File: config.mk
export PLATFORM = asap7
export DESIGN_NAME = vga_scan_gen
export DESIGN_NICKNAME = d
export VERILOG_FILES = /design/src/rtl/vga_scan_gen.sv
export SDC_FILE = /design/constraint.sdc
export NUM_CORES = 1
export LEC_CHECK = 0
export BUFFER_PORTS_ARGS = -buffer_cell BUFx2_ASAP7_75t_R
export CORE_UTILIZATION = 45
export CORNER = BC
export CTS_CLUSTER_DIAMETER = 20
export DETAILED_ROUTE_END_ITERATION = 12
export PLACE_DENSITY = 0.71
export SLEW_MARGIN = 15
export SYNTH_ARGS = -nofsm -noshare
export SYNTH_HDL_FRONTEND = slang
export SYNTH_SLANG_ARGS = --single-unit
File: constraint.sdc
# times in ps, capacitances in fF
create_clock -name clk -period 370 [get_ports clk]
set_input_delay 74 -clock clk [delete_from_list [all_inputs] [get_ports clk]]
set_output_delay 74 -clock clk [all_outputs]
set_load 10 [all_outputs]
File: src/rtl/vga_scan_gen.sv
// vga_scan_gen: 640x480@60 style raster scan generator with a two-stage
// output pipeline (address stage, colour stage).
// Optional feature: define VGA_TEST_PATTERN_EN to add pat_sel, which replaces
// d_in with eight vertical 80-pixel colour bars.
module vga_scan_gen #(
  parameter int unsigned H_ACTIVE = 640,
  parameter int unsigned V_ACTIVE = 480
) (
  input  logic        clk,
  input  logic        clrn,
  input  logic [11:0] d_in,
`ifdef VGA_TEST_PATTERN_EN
  input  logic        pat_sel,
`endif
  output logic [8:0]  row_addr,
  output logic [9:0]  col_addr,
  output logic        rdn,
  output logic [3:0]  r,
  output logic [3:0]  g,
  output logic [3:0]  b,
  output logic        hs,
  output logic        vs,
  output logic        frame_start
);

  localparam logic [9:0] H_SYNC_END  = 10'd96;
  localparam logic [9:0] H_VIS_START = 10'd144;
  localparam logic [9:0] H_VIS_END   = 10'(144 + H_ACTIVE);
  localparam logic [9:0] H_LAST      = 10'(144 + H_ACTIVE + 16 - 1);
  localparam logic [9:0] V_SYNC_END  = 10'd2;
  localparam logic [9:0] V_VIS_START = 10'd35;
  localparam logic [9:0] V_VIS_END   = 10'(35 + V_ACTIVE);
  localparam logic [9:0] V_LAST      = 10'(35 + V_ACTIVE + 10 - 1);

  logic [9:0]  h_cnt_q, h_cnt_d;
  logic [9:0]  v_cnt_q, v_cnt_d;
  logic [9:0]  col_addr_q, col_addr_d;
  logic [8:0]  row_addr_q, row_addr_d;
  logic        rdn_q, rdn_d;
  logic        fs_q, fs_d;
  logic        hs1_q, hs1_d;
  logic        vs1_q, vs1_d;
  logic        hs2_q, vs2_q;
  logic [11:0] rgb_q, rgb_d;
  logic [11:0] src_rgb;
  logic        vis;

  // Next counter values: h wraps every line, v advances and wraps on that same edge.
  always_comb begin
    h_cnt_d = h_cnt_q + 10'd1;
    v_cnt_d = v_cnt_q;
    if (h_cnt_q == H_LAST) begin
      h_cnt_d = '0;
      v_cnt_d = (v_cnt_q == V_LAST) ? '0 : v_cnt_q + 10'd1;
    end
  end

  // Counter registers.
  always_ff @(posedge clk or negedge clrn) begin
    if (!clrn) begin
      h_cnt_q <= '0;
      v_cnt_q <= '0;
    end else begin
      h_cnt_q <= h_cnt_d;
      v_cnt_q <= v_cnt_d;
    end
  end

  // Address stage inputs decoded from the counters.
  always_comb begin
    vis        = (h_cnt_q >= H_VIS_START) && (h_cnt_q < H_VIS_END) &&
                 (v_cnt_q >= V_VIS_START) && (v_cnt_q < V_VIS_END);
    col_addr_d = h_cnt_q - H_VIS_START;
    row_addr_d = v_cnt_q[8:0] - 9'd35;
    rdn_d      = ~vis;
    fs_d       = (h_cnt_q == H_VIS_START) && (v_cnt_q == V_VIS_START);
    hs1_d      = ~(h_cnt_q < H_SYNC_END);
    vs1_d      = ~(v_cnt_q < V_SYNC_END);
  end

  // Address stage registers; sync is carried along to stay aligned with colour.
  always_ff @(posedge clk or negedge clrn) begin
    if (!clrn) begin
      col_addr_q <= '0;
      row_addr_q <= '0;
      rdn_q      <= 1'b1;
      fs_q       <= 1'b0;
      hs1_q      <= 1'b1;
      vs1_q      <= 1'b1;
    end else begin
      col_addr_q <= col_addr_d;
      row_addr_q <= row_addr_d;
      rdn_q      <= rdn_d;
      fs_q       <= fs_d;
      hs1_q      <= hs1_d;
      vs1_q      <= vs1_d;
    end
  end

`ifdef VGA_TEST_PATTERN_EN
  logic [11:0] bar_rgb;

  // Colour bar lookup from the address currently presented to the pixel source.
  always_comb begin
    bar_rgb = 12'h000;
    if      (col_addr_q < 10'd80)  bar_rgb = 12'hfff;
    else if (col_addr_q < 10'd160) bar_rgb = 12'hff0;
    else if (col_addr_q < 10'd240) bar_rgb = 12'h0ff;
    else if (col_addr_q < 10'd320) bar_rgb = 12'h0f0;
    else if (col_addr_q < 10'd400) bar_rgb = 12'hf0f;
    else if (col_addr_q < 10'd480) bar_rgb = 12'hf00;
    else if (col_addr_q < 10'd560) bar_rgb = 12'h00f;
    else                           bar_rgb = 12'h000;
  end
`endif

  // Colour stage input: pixel source (or bars), forced black outside the visible area.
  always_comb begin
    src_rgb = d_in;
`ifdef VGA_TEST_PATTERN_EN
    if (pat_sel) src_rgb = bar_rgb;
`endif
    rgb_d = rdn_q ? '0 : src_rgb;
  end

  // Colour stage registers with the second sync delay.
  always_ff @(posedge clk or negedge clrn) begin
    if (!clrn) begin
      rgb_q <= '0;
      hs2_q <= 1'b1;
      vs2_q <= 1'b1;
    end else begin
      rgb_q <= rgb_d;
      hs2_q <= hs1_q;
      vs2_q <= vs1_q;
    end
  end

  assign row_addr    = row_addr_q;
  assign col_addr    = col_addr_q;
  assign rdn         = rdn_q;
  assign frame_start = fs_q;
  assign r           = rgb_q[11:8];
  assign g           = rgb_q[7:4];
  assign b           = rgb_q[3:0];
  assign hs          = hs2_q;
  assign vs          = vs2_q;

endmodule

# Word level (Yosys, flattened, before mapping)

Cells that the tools add are included.

Register bits: 57
Input port bits: 14
Output and inout port bits: 35
Logic and storage cells: 35

Add/sub/neg operators: 4
Order comparisons: 6
Eq/ne operators: 4
Muxes and demuxes: 3
Bitwise gates (word level): 3
Reductions and logical operators: 4

Operator list:

| cell                                                                                 | number |
|---|---|
| 10-bit by 1-bit adder with 10-bit output, second input constant                      | 2 |
| 10-bit equality test, second input constant                                          | 2 |
| 10-bit < comparator, second input constant                                           | 2 |
| 10-bit two-way mux                                                                   | 2 |
| 12-bit two-way mux                                                                   | 1 |
| 10-bit by 6-bit equality test with 1-bit output, second input constant               | 1 |
| 10-bit by 8-bit equality test with 1-bit output, second input constant               | 1 |
| 10-bit by 6-bit greater-or-equal comparator with 1-bit output, second input constant | 1 |
| 10-bit by 8-bit greater-or-equal comparator with 1-bit output, second input constant | 1 |
| 10-bit by 2-bit < comparator with 1-bit output, second input constant                | 1 |
| 10-bit by 7-bit < comparator with 1-bit output, second input constant                | 1 |
| 10-bit by 8-bit subtractor with 10-bit output, second input constant                 | 1 |
| 9-bit by 6-bit subtractor with 9-bit output, second input constant                   | 1 |
| 1-bit logical AND                                                                    | 4 |
| 1-bit NOT                                                                            | 3 |

# Logic depth before layout (Yosys ltp)

Word-level depth: 5
Depth in mapped cells: 6
Mapped depth without buffers: 4

# Worst setup path before layout

Ideal clock, no wire load.

Path kind: flip-flop to flip-flop
Start point: register h_cnt_q[0]
End point: register v_cnt_q[8]
Library setup time: 14.7 ps
Arrival: 195.9 ps
Data required time: 355.3 ps
Slack: 159.4 ps
Stages on the path, launching flop included: 6
Buffers on the path: 1
Clock period less this slack: 210.6 ps
Path through: DFFASRHQNx1 > OR5x1 > BUFx6f > OR3x2 > OR5x1 > XOR2x2

Longest elaborated chain between the ends: 1

Ends and longest elaborated chain:

| what                   | RTL line | text |
|---|---|---|
| from (decl)            | 35       | `logic [9:0] h_cnt_q, h_cnt_d;` |
| from (signal assigned) | 64       | `h_cnt_q <= h_cnt_d;` |
| 10-bit equality test   | 52       | `if (h_cnt_q == H_LAST) begin` |
| to (signal assigned)   | 65       | `v_cnt_q <= v_cnt_d;` |
| to (decl)              | 36       | `logic [9:0] v_cnt_q, v_cnt_d;` |

Every way passes these cells.
A chain may end at the register's enable or synchronous reset.

# Worst setup path in the final report

Start point: register h_cnt_q[4]
End point: register v_cnt_q[8]

Same word-level chain as after synthesis.

==> impl_results.md <==
- Status: finished clean
- Post-route ant nets: 0
- # nets final: 347
- Vias per std cell: 5.380
- Design area: 45.49 um2
- Row cnt: 33
- Num ports: 49
- CTS root buf: BUFx2
- GRT M3 Usage: 11.87%
- Chain of cells forming the critical path: OR5x1 > OR3x2 > OR5x1 > XOR2x2
- Max Buffers Root-to-Sink: 2
- Largest net degree at the start of global routing: 58
- M2 GRT Util: 11.35%
- Sequential fraction of the synthesis area: 57.82%
- Core area: 80.83 um2
- Placed Area: 43.87 um2
- Port Buffer Count: 48
- Synth-to-Final Area Change: 21.73%
- Nature of the critical path endpoint: flip-flop
- FFs w/ async S/R, synth: 100.0%
- Synthesized area per cell: 0.1625 um2
- Total global-route track usage: 5.752%
- Detail Placement HPWL: 404.7 um
- Final Cycle Share: 64.69%
- Peak fanout along the critical path: 9
- Die Ht: 11.11 um
- CP arrival: 270 ps
- Iter 0 DRT Violations: 91
- Final Critical Period: 239.3 ps
- Post-CTS Setup Inserts: 0
- VDD IR max: 1.874 mV
- Mapped cell area: 37.37 um2
- RSZ-0062 raised after global routing: false
- Grt ovf: 0
- Crit path kind: flip-flop to flip-flop
- Wire length on M3: 283 um
- H-tree depth: 3
- Clk Latency, worst-skew pair: 44 ps
- Remaining DRCs: 0
- First-pass GRT wire length: 912 um
- Clock Sink Count: 57
- CTS Buf Count: 9
- Vias in the first global route: 2071
- Max Clock Skew: 3.950 ps
- Dominant cell type by area after synthesis: DFFASRHQNx1
- M4 WL post-DR: 43 um
- M4 Usage GRT: 1.568%
- Yosys top cell area share: 57.82%
- Most used cell, CP: OR5x1
- FMAX: 4178 MHz
- Critical path startpoint category: flip-flop
- Share of cells above drive strength 1: 35.01%
- Die width: 11.11 um
- Vias: 2168
- Post_cts resized: 0
- Clk slew on worst S/H paths: 19 ps
- Area contributors post-synth: DFFASRHQNx1 58%, XNOR2x2 6.0%, INVx1 5.9%, AND2x2 4.4%, XOR2x2 3.4%
- M2 Wirelength: 195 um
- TritonCTS clock tree: done
- Count leader, synth: DFFASRHQNx1
- Worst Hold Class: flip-flop to flip-flop
- LEAKAGE: 0.02207 uW
- Primary FF master, synth: DFFASRHQNx1
- Cells after Synth: 230
- Post-synth cell types: 29
- Relative slew slack: 40.23%
- Fin. max-slew vios: 0
- Die area: 123.5 um2
- Synth warn: 1
- Final Hold Viols: 0
- Worst-Margin Slew: 191.3 ps
- Pwr/cell area: 7373 nW/um2
- Setup TNS: 0 ps
- Slowest cell on crit path: DFFASRHQNx1
- Global routing's busiest layer: M3
- WP buf/inv: 0
- First-pass DRT Iterations: 3
- Starting Density: 46.23%
- Avg WL per Cell: 1.377 um
- #FFs+latches synth: 57
- Max stage delay on crit path: 64 ps
- CP required: 401 ps
- WL final: 555 um
- Critical path's top delay family: simple AND/OR/NAND/NOR gates
- GPL Wtd Cong: 0.5159
- ANT cells: 0
- Max_cap viols: 0
- CTS Hold Buffers Added: 0
- # setup viols final: 0
- Top post-synthesis cells by count: 57 x DFFASRHQNx1, 50 x INVx1, 19 x AND2x2
## stage by stage
stage / power (uW) / util (%) / setup slack (ps) / hold slack, ps / cells
5_1_grt: 345.7 / 56.28 / 127.0 / 32.59 / 403
3_3_place_gp: 161.5 / 54.27 / 135.5 / 30.98 / 388
3_5_place_dp: 161.5 / 54.27 / 134.3 / 31.12 / 388
2_1_floorplan: 153.9 / - / 159.4 / 30.83 / 286
6_report: 335.4 / 56.28 / 130.7 / 31.15 / 403
4_1_cts: 337.0 / 56.28 / 131.3 / 31.02 / 403
## cell usage in the layout, fill, tap and decap left out, drive strengths merged, types with 7 or more instances in the layout
cell type	count
XNOR2	14
NOR2	8
OR3	8
DFFASRHQN	57
AND3	9
OR4	7
XOR2	8
AND2	19
AO21	8
TIEHI	57
BUF	62
INV	51
## report_power, final
part           total (uW)  leakage, uW  switching [uW]  internal, uW
Clock                 178      0.00124            81.2          97.2
Sequential            144      0.00614               0           144
Combinational        12.8       0.0147            10.5          2.35
## worst paths after layout
kind / depth (start not counted) / slack, ps / startpoint / to
worst min register to register: 1 / 31 / hs1_q / hs
min in group asynchronous: 1 / 63 / clrn / row_addr[3]
worst min-delay path: 1 / 31 / hs1_q / hs
worst max-delay path: 4 / 131 / h_cnt_q[4] / v_cnt_q[8]
max in group asynchronous: 1 / 224 / clrn / hs1_q
worst max register to register: 4 / 131 / h_cnt_q[4] / v_cnt_q[8]
## layer usage
metal | vias to the layer above | share of wire, %
M1 | 857 | -
M2 | 1178 | 35
M3 | 103 | 51
M4 | 30 | 7.7
M5 | 0 | 5.8
M6 | 0 | 0
M7 | - | 0
## logic make-up (layout without fill, tap and decap cells)
kind of cell,after synthesis,count (layout),share of synthesized area (%)
compound gates,20,20,5.618
other cells,1,57,0.1171
flops,57,57,57.82
buf+inv,62,113,9.520
xor+xnor,22,22,9.442
simple gates,68,68,17.48
## cell type report
type,instances,area (um2)
Sequential cell,57,21.61
Inverter,50,2.187
Timing Repair Buffer,48,3.499
Multi-Input combinational cell,110,12.16
Tap cell,66,1.925
Fill cell,447,35.34
Clock inverter,1,0.07290
Clock buffer,14,1.545
Tie cell,57,2.493
## state kept, by name (all words and copies together), names as in the netlist
signal	cells
col_addr	10
frame_start	1
h_cnt_q	10
hs	1
hs1_q	1
rdn	1
rgb_q	12
row_addr	9
v_cnt_q	10
vs	1
vs1_q	1
(Power assumes the default switching activity.)
